--- src/rtl/clk_div_multi.sv ---
// ---------------------------------------------------------------------------
// clk_div_multi
//   Bank of CHANNELS independent programmable dividers, all clocked by clk.
//   Each channel counts enabled cycles up to an effective divisor
//   D = max(div, 1). On the last count the channel expires, which raises a
//   one-cycle tick and updates out according to the channel mode:
//     00 toggle   : out inverts on every expiry (period 2*D)
//     01 pulse    : out mirrors tick
//     10 one-shot : out latches high on the first expiry and the channel
//                   then stays quiet until it is reconfigured
//     11 off      : counter, out and tick held at zero
//
// Ports
//   clk      in   clock, every state change on its rising edge
//   rst_n    in   synchronous active-low reset (defaults: div=DIVISOR, toggle)
//   en       in   per-channel count enable
//   sync     in   clears counters/outputs of every channel (phase alignment)
//   cfg_we   in   configuration write strobe
//   cfg_ch   in   channel addressed by cfg_we (out-of-range writes ignored)
//   cfg_div  in   divisor to load
//   cfg_mode in   mode to load
//   out      out  registered divided output per channel
//   tick     out  registered one-cycle expiry strobe per channel
// ---------------------------------------------------------------------------
module clk_div_multi #(
    parameter int CHANNELS = 4,
    parameter int WIDTH    = 16,
    parameter int DIVISOR  = 5
) (
    input  logic                clk,
    input  logic                rst_n,
    input  logic [CHANNELS-1:0] en,
    input  logic                sync,
    input  logic                cfg_we,
    input  logic [3:0]          cfg_ch,
    input  logic [WIDTH-1:0]    cfg_div,
    input  logic [1:0]          cfg_mode,
    output logic [CHANNELS-1:0] out,
    output logic [CHANNELS-1:0] tick
);

    typedef enum logic [1:0] {
        MODE_TOGGLE  = 2'b00,
        MODE_PULSE   = 2'b01,
        MODE_ONESHOT = 2'b10,
        MODE_OFF     = 2'b11
    } mode_e;

    localparam logic [WIDTH-1:0] DIV_RST  = WIDTH'(DIVISOR);
    localparam logic [WIDTH-1:0] ONE      = WIDTH'(1);
    localparam logic [WIDTH-1:0] ZERO     = {WIDTH{1'b0}};
    localparam logic [4:0]       CH_LIMIT = 5'(CHANNELS);

    // A stored divisor of zero behaves exactly like a divisor of one.
    function automatic logic [WIDTH-1:0] eff_div(input logic [WIDTH-1:0] d);
        return (d == ZERO) ? ONE : d;
    endfunction

    logic [WIDTH-1:0]    cnt_r  [CHANNELS];
    logic [WIDTH-1:0]    div_r  [CHANNELS];
    mode_e               mode_r [CHANNELS];
    logic [CHANNELS-1:0] out_r;
    logic [CHANNELS-1:0] tick_r;

    logic [WIDTH-1:0]    cnt_s  [CHANNELS];
    logic [WIDTH-1:0]    div_s  [CHANNELS];
    mode_e               mode_s [CHANNELS];
    logic [CHANNELS-1:0] out_s;
    logic [CHANNELS-1:0] tick_s;

    logic                cfg_hit_s;

    // A write to a channel index beyond the bank is dropped entirely.
    assign cfg_hit_s = cfg_we & (({1'b0, cfg_ch} < CH_LIMIT) ? 1'b1 : 1'b0);

    // Next-state computation for every channel: count, then sync, then cfg.
    always_comb begin
        for (int i = 0; i < CHANNELS; i++) begin
            cnt_s[i]  = cnt_r[i];
            div_s[i]  = div_r[i];
            mode_s[i] = mode_r[i];
            // Pulse mode tracks tick, so its out falls on any non-expiry edge.
            out_s[i]  = (mode_r[i] == MODE_PULSE) ? 1'b0 : out_r[i];
            tick_s[i] = 1'b0;

            if (mode_r[i] == MODE_OFF) begin
                cnt_s[i] = ZERO;
                out_s[i] = 1'b0;
            end else if (!en[i]) begin
                cnt_s[i] = cnt_r[i];
            end else if ((mode_r[i] == MODE_ONESHOT) && out_r[i]) begin
                // One-shot already fired: park the counter until reconfigured.
                cnt_s[i] = ZERO;
            end else if (cnt_r[i] == (eff_div(div_r[i]) - ONE)) begin
                cnt_s[i]  = ZERO;
                tick_s[i] = 1'b1;
                case (mode_r[i])
                    MODE_TOGGLE:  out_s[i] = ~out_r[i];
                    MODE_PULSE:   out_s[i] = 1'b1;
                    MODE_ONESHOT: out_s[i] = 1'b1;
                    default:      out_s[i] = 1'b0;
                endcase
            end else begin
                cnt_s[i] = cnt_r[i] + ONE;
            end

            if (sync) begin
                cnt_s[i]  = ZERO;
                out_s[i]  = 1'b0;
                tick_s[i] = 1'b0;
            end else begin
                // no alignment request: counting result stands
            end

            // Configuration wins over expiry on the addressed channel.
            if (cfg_hit_s && (4'(i) == cfg_ch)) begin
                div_s[i]  = cfg_div;
                mode_s[i] = mode_e'(cfg_mode);
                cnt_s[i]  = ZERO;
                out_s[i]  = 1'b0;
                tick_s[i] = 1'b0;
            end else begin
                // channel not addressed this cycle
            end
        end
    end

    // Channel state registers with synchronous active-low reset.
    always_ff @(posedge clk) begin
        if (!rst_n) begin
            for (int i = 0; i < CHANNELS; i++) begin
                cnt_r[i]  <= ZERO;
                div_r[i]  <= DIV_RST;
                mode_r[i] <= MODE_TOGGLE;
            end
            out_r  <= {CHANNELS{1'b0}};
            tick_r <= {CHANNELS{1'b0}};
        end else begin
            for (int i = 0; i < CHANNELS; i++) begin
                cnt_r[i]  <= cnt_s[i];
                div_r[i]  <= div_s[i];
                mode_r[i] <= mode_s[i];
            end
            out_r  <= out_s;
            tick_r <= tick_s;
        end
    end

    assign out  = out_r;
    assign tick = tick_r;

endmodule

--- config.mk ---
export PLATFORM = asap7
export DESIGN_NAME = clk_div_multi
export DESIGN_NICKNAME = d
export VERILOG_FILES = /design/src/rtl/clk_div_multi.sv
export SDC_FILE = /design/constraint.sdc
export NUM_CORES = 1
export LEC_CHECK = 0
export ABC_AREA = 1
export BUFFER_PORTS_ARGS = -buffer_cell BUFx3_ASAP7_75t_R
export CAP_MARGIN = 10
export CORE_MARGIN = 1
export CORE_UTILIZATION = 30
export CORNER = BC
export CTS_CLUSTER_DIAMETER = 8
export CTS_CLUSTER_SIZE = 8
export DETAILED_ROUTE_END_ITERATION = 16
export PLACE_DENSITY = 0.46
export SYNTH_ARGS = -nofsm -noshare
export SYNTH_HDL_FRONTEND = slang
export SYNTH_SLANG_ARGS = --single-unit
--- constraint.sdc ---
# times in ps, capacitances in fF
create_clock -name clk -period 450 [get_ports clk]
set_input_delay 112.5 -clock clk [delete_from_list [all_inputs] [get_ports clk]]
set_output_delay 112.5 -clock clk [all_outputs]
set_load 2 [all_outputs]
==> results.ini, run 1 <==
[cts]
cts_buffer_depth=2
cts_tree=built
clk_latency_ps=62
cts_resized=0
cts_setup_buffers=0
cts_hold_buf=0
cts.sinks=144
numCtsBuffers=17
clkSlewWorstSetupHoldPaths_ps=10
htree_levels=4
root_buffer=BUFx8

[hold_path]
hp-class=flip-flop to flip-flop
worstHoldStart=div_r[2][12]$_SDFFE_PN0P_

[sta]
post-route-period-util_pct=78.5
setup_violations=0
rsz0062_at_grt=no
hold_viol_final=0
finClkSkew_ps=5.03
tightest_slew_ps=141
final_max_slew_viol_count=0
period_needed_ps=353
clock.fmax_mhz=2830
timing.slew.headroom_pct=56.1
tns_ps=0
layout_setup_ws_ps=96.8

[pwr]
vdd_ir_drop_max_v=0.00367
power_density_nw_per_um2=8900
p_leak_nw=105
seqPwrFrac_pct=36.2
pwr-share-clk_pct=54.9
internal_power_w=0.00106
switching_share_pct=23.4
fin_total_pwr_w=0.00139
power.switching_w=0.000325
power_frac_comb_pct=8.9

[setup_path]
r2r-start=div_r[0][5]$_SDFFE_PN0P_
critPathMaxFanout=9
end_kind=flip-flop
critical_path.top_delay_family=simple AND/OR/NAND/NOR gates
required_ps=499
cp_num_buf_inv=1
timing_worst_setup_path_type=flip-flop to flip-flop
critPathLaunch=div_r[0][5]$_SDFFE_PN0P_
worstPathCellList=NAND2x2 > NOR2x2 > NAND2x1 > OAI21x1 > NOR2x2 > NAND3x2 > NOR2x1 > XOR2x2 > NOR3x1 > NAND2x1 > OAI21x1 > BUFx3 > NOR2x1
critPathSlowestCell=DFFHQNx1
start_kind=flip-flop
cp_data_arrival_time_ps=402
worst_path_largest_cell_delay_ps=50

[logic_synthesis]
yosys_warnings=1
synth.net_count=1164
yosys_register_bits=144
syn_area_sq_um=142
synth_area_leaders=DFFHQNx1, XOR2x2, NAND2x1
ys_types=37
synth_ff_type=DFFHQNx1
syn_inst=1134
syn_area_per_cell_sq_um=0.125
synth_top_area_cell=DFFHQNx1
ys_async_sr_fraction_pct=0
ys_seq_area_share_pct=29.7
synth_top_area_share_pct=29.7

[cells_and_area]
drive_gt1_share_pct=29.9
nets=1196
final_common_cell=INVx1
final_cell_mix=INVx1, DFFHQNx1, NAND2x1
fill_cells=2233
fin_cells=1339
multiInputGateArea_sq_um=89.9
syn2layout_area_growth_pct=10.3
insertedDiodeCount=0
seq_area_sq_um=42.0
final_util_pct=33.4

[die]
ios=38
core_sq_um=468
start_util_pct=30.3
die_y_microns=23.7
die_x_microns=23.7
num_rows=80
fp.dieArea_sq_um=563

[status]
outcome=complete, no violations

[global_route]
grt_max_degree=38
grt_pass1_wl_microns=4400
grt_overflow=0
grt_pass1_vias=8484
track_usage_pct=6.33

[placement]
dp_slack_ps=94.6
hpwlAfterDp_microns=2170
dp.cells=1307
port_buffers=37
place_congestion=0.552

[route]
via_per_inst=6.48
drt_first_pass_iters=3
totalWireLength_microns=2800
drcViolationCount=0
vias=8671
ant_nets=0
wl_per_cell_microns=2.09
first_iter_violations=106

[flow_run]
max_cap_violations=0

==> cells in the mapped netlist (2+ instances only) <==
master    instances
NAND3x2           4
OR2x2             6
OA211x2          14
NOR2x1          120
NAND3x1          23
BUFx12f           2
NOR3x1           16
AO21x1           75
NOR2x2           26
OR4x1             5
NAND2x1         143
DFFHQNx1        144
NAND2x2          10
BUFx3             4
AND4x1           10
AND3x1           17
XOR2x1            2
OR5x1             5
XOR2x2           82
BUFx2            27
AND5x1            3
OAI21x1          43
XNOR2x2          31
OA21x2           65
AND2x2           30
INVx1           150
AOI21x1          67
==> path summary, 6_finish.rpt <==
| check | end | slack, ps | depth (start not counted) |
|---|---|---|---|
| setup / recovery | cnt_r[0][0]$_SDFFE_PP0P_ | 97 | 13 |
| hold reg to reg | div_r[2][12]$_SDFFE_PN0P_ | 42 | 1 |
| hold / removal | div_r[2][12]$_SDFFE_PN0P_ | 42 | 1 |
| setup reg to reg | cnt_r[0][0]$_SDFFE_PP0P_ | 97 | 13 |
==> worst register-to-register path: cells and delay by family, from the launching register on <==
kind	cells	stage delay (ps)
xor+xnor	1	27
compound gates	2	59
flops	1	50
simple gates	9	161
buf+inv	1	43
==> state kept, by name, indices dropped and copies added (netlist names) <==
signal	count
out	4
div_r	64
mode_r	8
cnt_r	64
tick	4
==> per-layer routing <==
metal  wire (microns)  global-route usage (%)  vias up
M1                  -                       -     3690
M5                 49                    1.79        0
M3               1320                    12.1      185
M2               1300                    15.2     4764
M7                  0                       0        -
M6                  0                       0        0
M4                124                    1.92       32
==> power by group through the flow <==
| stage | Sequential (W) | Clock [W] | Combinational, W |
|---|---|---|---|
| 2_1_floorplan | 0.000516 | 0 | 0.000105 |
| 3_3_place_gp | 0.000518 | 0 | 0.000123 |
| 3_5_place_dp | 0.000518 | 0 | 0.000125 |
| 5_1_grt | 0.000504 | 0.000792 | 0.000130 |
| 4_1_cts | 0.000504 | 0.000774 | 0.000125 |
| 6_report | 0.000504 | 0.000763 | 0.000124 |
==> cell families after synthesis <==
| group | Yosys count | share of synthesized area, % |
|---|---|---|
| and+or+nand+nor | 420 | 30.4 |
| xor gates and xnor gates | 115 | 13.0 |
| DFF | 144 | 29.7 |
| AOI/OAI and AO/OA | 269 | 20.1 |
| buffers and inverters | 186 | 6.84 |
==> stage by stage <==
| step | hold slack, ps | area, sq um |
|---|---|---|
| 5_1_grt | 43.8 | 156 |
| 2_1_floorplan | 38.7 | 142 |
| 6_report | 41.9 | 156 |
| 3_3_place_gp | 41.9 | 147 |
| 4_1_cts | 42.7 | 156 |
| 3_5_place_dp | 42.4 | 148 |
==> layout make-up <==
class	instances	share of cell area [%]
timing repair buffer	47	2.78
clock buffer	25	5.07
tap	160	2.99
multi-input combinational	804	57.6
clock inverter	7	0.374
inverter	152	4.29
sequential	144	26.9
Power figures use the tool's default switching activity.
==> run 2: changes to the inputs <==
ABC_AREA = 0   (was 1)
PLACE_DENSITY = 0.47   (was 0.46)
clock period = 315 ps   (was 450 ps; I/O delays follow)
==> run 2 against run 1 <==
Against the previous run: sequential share of layout area grew 2.0 points; flip-flop and latch count is the same; first-iteration DRC count grew 69%; clock skew shrank 0.57 ps; combinational power grew 46%; clock power grew 2%; final area shrank 6.8%; core utilization grew 0.92 points; synthesized cell count shrank 11%; global-route usage grew 0.18 points; fmax grew 17%; largest cell class unchanged.
==> results.ini, run 2 <==
[status]
outcome=complete, no violations

[placement]
place_congestion=0.554
dp.cells=1227
port_buffers=37
hpwlAfterDp_microns=2050

[die]
start_util_pct=30.4
core_sq_um=424
die_x_microns=22.7
num_rows=76
die_y_microns=22.7
fp.dieArea_sq_um=517
ios=38

[cells_and_area]
fin_cells=1260
insertedDiodeCount=0
nets=1125
fill_cells=2100
drive_gt1_share_pct=35.7
final_common_cell=DFFHQNx1
reg_top3=cnt_r (64), div_r (64), mode_r (8)
final_cell_mix=DFFHQNx1, NAND2x1, BUFx3
syn2layout_area_growth_pct=12.8
seq_area_sq_um=42.0
multiInputGateArea_sq_um=78.9

[setup_path]
endpoint=cnt_r[2][15]$_SDFFE_PP0P_
reg2reg_to=cnt_r[2][15]$_SDFFE_PP0P_
start_kind=flip-flop
critPathLaunch=div_r[2][3]$_SDFFE_PN0P_
critPathMaxFanout=8
r2r-start=div_r[2][3]$_SDFFE_PN0P_
required_ps=373
r2r_slack_ps=13
r2r_cells=8
end_kind=flip-flop
cp_data_arrival_time_ps=360
timing_worst_setup_path_type=flip-flop to flip-flop

[cts]
root_buffer=BUFx4
htree_levels=4
clkSlewWorstSetupHoldPaths_ps=15
cts_resized=0
numCtsBuffers=17
cts_tree=built
clk_latency_ps=65
cts_buffer_depth=2
cts_hold_buf=0
cts_setup_buffers=0
cts.sinks=144

[logic_synthesis]
ys_seq_area_share_pct=32.5
yosysMostFrequentCell=DFFHQNx1
synth_ff_type=DFFHQNx1
synth_top_area_share_pct=32.5
netlist_top_cells_count=DFFHQNx1, NAND2x1, INVx1
ys_types=42
synth_top_area_cell=DFFHQNx1
ys_async_sr_fraction_pct=0
syn_inst=1009
syn_area_per_cell_sq_um=0.128
yosys_register_bits=144
syn_area_sq_um=129
synth.net_count=1039
synth_area_leaders=DFFHQNx1, NAND2x1, OA211x2
yosys_warnings=1

[sta]
post-route-period-util_pct=95.9
tns_ps=0
final_max_slew_viol_count=0
clock.fmax_mhz=3310
finClkSkew_ps=4.46
tightest_slew_ps=145
period_needed_ps=302
hold_viol_final=0
rsz0062_at_grt=no
timing.slew.headroom_pct=54.6
setup_violations=0

[route]
drt_first_pass_iters=4
wl_per_cell_microns=2.18
via_per_inst=7.26
drcViolationCount=0
ant_nets=0
vias=9152
totalWireLength_microns=2750
first_iter_violations=179

[global_route]
grt_pass1_wl_microns=4250
grt_max_degree=72
track_usage_pct=6.50
grt_pass1_vias=8299
grt_overflow=0

[flow_run]
max_cap_violations=0

[pwr]
p_leak_nw=103
vdd_ir_drop_max_v=0.00406
power_density_nw_per_um2=11500

[hold_path]
hp-class=input port to flip-flop

==> run 2: final cells by class <==
class,instances,share of cell area (%)
Inverter,82,2.47
Clock inverter,5,0.270
Timing Repair Buffer,124,7.45
Multi-Input combinational cell,726,54.2
Tap cell,152,3.05
Sequential cell,144,28.9
Clock buffer,27,3.71
==> run 2: cell families after synthesis <==
family / share of synthesized area (%)
buffers and inverters: 6.40
and+or+nand+nor: 33.8
AOI/OAI and AO/OA: 17.8
xor gates and xnor gates: 9.45
DFF: 32.5
==> run 2: how the worst min path moves through the flow <==
stage,startpoint,endpoint,slack (ps),depth (start not counted)
finish,cfg_div[15],div_r[0][15]$_SDFFE_PN0P_,38,2
global route,cfg_div[11],div_r[2][11]$_SDFFE_PN0P_,32,2
global placement,div_r[1][0]$_SDFFE_PN1P_,div_r[1][0]$_SDFFE_PN1P_,47,2
CTS,cfg_div[11],div_r[2][11]$_SDFFE_PN0P_,33,2
floorplan,cnt_r[2][10]$_SDFFE_PP0P_,cnt_r[2][10]$_SDFFE_PP0P_,47,2
detailed placement,div_r[1][0]$_SDFFE_PN1P_,div_r[1][0]$_SDFFE_PN1P_,48,2
==> run 2: critical path: stages, from the launching register on <==
cell and delay (ps):
DFFHQNx1 49, AND5x2 40, NAND3x1 22, AND3x1 18
OA33x2 27, OR5x1 31, OR5x2 42, OA211x2 40
AND2x4 21
==> run 2: where the power goes <==
group          total (W)  switching [W]  leakage, nW  internal, W
Combinational   0.000181      0.0000964         74.4    0.0000848
Sequential      0.000712     0.00000911         23.4     0.000703
Clock           0.000777       0.000293         5.39     0.000484
==> run 2: metal layers <==
layer	track usage, %	vias to the layer above	wire length [microns]
M1	-	3752	-
M4	1.89	32	151
M3	12.5	279	1300
M6	0	0	0
M2	16.0	5089	1260
M5	1.34	0	38
M7	0	-	0
==> run 2: metrics by stage <==
stage / hold slack, ps / setup slack (ps) / total power (W) / utilization [%] / instance area [sq um]
floorplan: 47.0 / 3.10 / 0.000873 / - / 129
global placement: 47.4 / 2.86 / 0.000915 / 32.9 / 140
detailed placement: 47.6 / 2.42 / 0.000915 / 32.9 / 140
CTS: 33.4 / 5.33 / 0.00169 / 34.3 / 145
global route: 32.4 / 5.43 / 0.00171 / 34.3 / 146
finish: 38.1 / 12.8 / 0.00167 / 34.3 / 146
==> run 3: changes to the inputs <==
PLACE_DENSITY = 0.53   (was 0.47)
SLEW_MARGIN = 20   (was default)
==> run 3 against run 2 <==
Against the previous run: worst setup slack lost 9.4 ps; flip-flop and latch count is the same; highest routed layer unchanged; critical endpoint is now cnt_r[2][11]$_SDFFE_PP0P_; final area shrank 0.86%.
==> results.ini, run 3 (synthesis gave the netlist of run 2 again) <==
[cells_and_area]
nets=1111
drive_gt1_share_pct=34.9
final_area_sq_um=144
fill_cells=1973
reg_top3=cnt_r (64), div_r (64), mode_r (8)
fin_cells=1246
insertedDiodeCount=0
final_common_cell=DFFHQNx1
final_cell_mix=DFFHQNx1, NAND2x1, BUFx3
syn2layout_area_growth_pct=11.8

[cts]
cts_buffer_depth=2
cts_resized=0
cts_hold_buf=0
cts_setup_buffers=0
cts.sinks=144
htree_levels=4
root_buffer=BUFx4
cts_tree=built
numCtsBuffers=17
clkSlewWorstSetupHoldPaths_ps=14
clk_latency_ps=64

[placement]
port_buffers=37
placed_area_sq_um=138
place_congestion=0.536
dp_slack_ps=-7.17
dp.cells=1214
hpwlAfterDp_microns=1960

[sta]
finClkSkew_ps=4.69
tightest_slew_ps=120
period_needed_ps=312
timing.slew.headroom_pct=62.5
clock.fmax_mhz=3210
tns_ps=0
setup_violations=0
rsz0062_at_grt=no
post-route-period-util_pct=98.9
final_max_slew_viol_count=0
layout_setup_ws_ps=3.41
hold_viol_final=0

[route]
ant_nets=0
totalWireLength_microns=2640
drt_first_pass_iters=4
via_per_inst=7.25
first_iter_violations=212
vias=9028
wl_per_cell_microns=2.12
drcViolationCount=0

[setup_path]
end_kind=flip-flop
cp_data_arrival_time_ps=370
required_ps=373
worst_path_largest_cell_delay_ps=47
r2r_cells=8
critPathSlowestCell=OA211x2
critical_path.top_delay_family=simple AND/OR/NAND/NOR gates
critPathMaxFanout=16
timing_worst_setup_path_type=flip-flop to flip-flop
cp_num_buf_inv=0
path_depth=8
worstPathCellList=AND4x1 > NAND3x1 > AND3x1 > OA33x2 > OR5x1 > OR5x2 > OA211x2 > AND2x4
start_kind=flip-flop

[die]
die_y_microns=22.7
num_rows=76
fp.dieArea_sq_um=517
die_x_microns=22.7
core_sq_um=424
start_util_pct=30.4
ios=38

[global_route]
grt_pass1_wl_microns=4110
grt_max_degree=73
grt_pass1_vias=8187
track_usage_pct=6.21
grt_overflow=0

[hold_path]
hp-class=input port to flip-flop
hold_depth=2

[pwr]
power_density_nw_per_um2=11500
seqPwrFrac_pct=42.9
p_leak_nw=101
internal_power_w=0.00127
power.switching_w=0.000393
pwr-share-clk_pct=46.5
vdd_ir_drop_max_v=0.00488
power_frac_comb_pct=10.6
fin_total_pwr_w=0.00166
switching_share_pct=23.7

[status]
outcome=complete, no violations

[flow_run]
max_cap_violations=0

run 3: cell types whose count changed in the layout (fill, tap and decap cells not counted):
cell	before	now
OA211x2	77	76
BUFx3	124	111
run 3: final timing paths:
kind	start	to	slack, ps
min reg2reg	cnt_r[2][14]$_SDFFE_PP0P_	cnt_r[2][14]$_SDFFE_PP0P_	49
min	cfg_div[15]	div_r[3][15]$_SDFFE_PN0P_	39
max	div_r[2][5]$_SDFFE_PN0P_	cnt_r[2][11]$_SDFFE_PP0P_	3
max reg2reg	div_r[2][5]$_SDFFE_PN0P_	cnt_r[2][11]$_SDFFE_PP0P_	3
run 3: per-layer routing:
layer,global-route usage (%),wire (microns)
M4,1.62,149
M2,15.5,1210
M7,0,0
M5,1.27,35
M3,11.9,1250
M6,0,0
run 3: cell type report:
type / instances / area, sq um / share of cell area [%]
clock buffer: 27 / 5.39 / 3.74
clock inverter: 5 / 0.394 / 0.273
inverter: 82 / 3.60 / 2.50
multi-input combinational: 725 / 78.8 / 54.6
sequential: 144 / 42.0 / 29.1
tap: 152 / 4.43 / 3.07
timing repair buffer: 111 / 9.71 / 6.73
run 3: power by group through the flow:
stage	clock network, W	registers, W	logic, W
detailed placement	0	0.000734	0.000176
global route	0.000805	0.000712	0.000185
CTS	0.000785	0.000713	0.000177
global placement	0	0.000734	0.000176
finish	0.000772	0.000712	0.000177
floorplan	0	0.000736	0.000138
run 3: stage by stage:
| step | util, % | hold slack [ps] |
|---|---|---|
| finish | 34.0 | 38.9 |
| global route | 34.0 | 33.9 |
| CTS | 34.0 | 35.5 |
| detailed placement | 32.6 | 48.8 |
| global placement | 32.6 | 48.3 |
| floorplan | - | 47.0 |
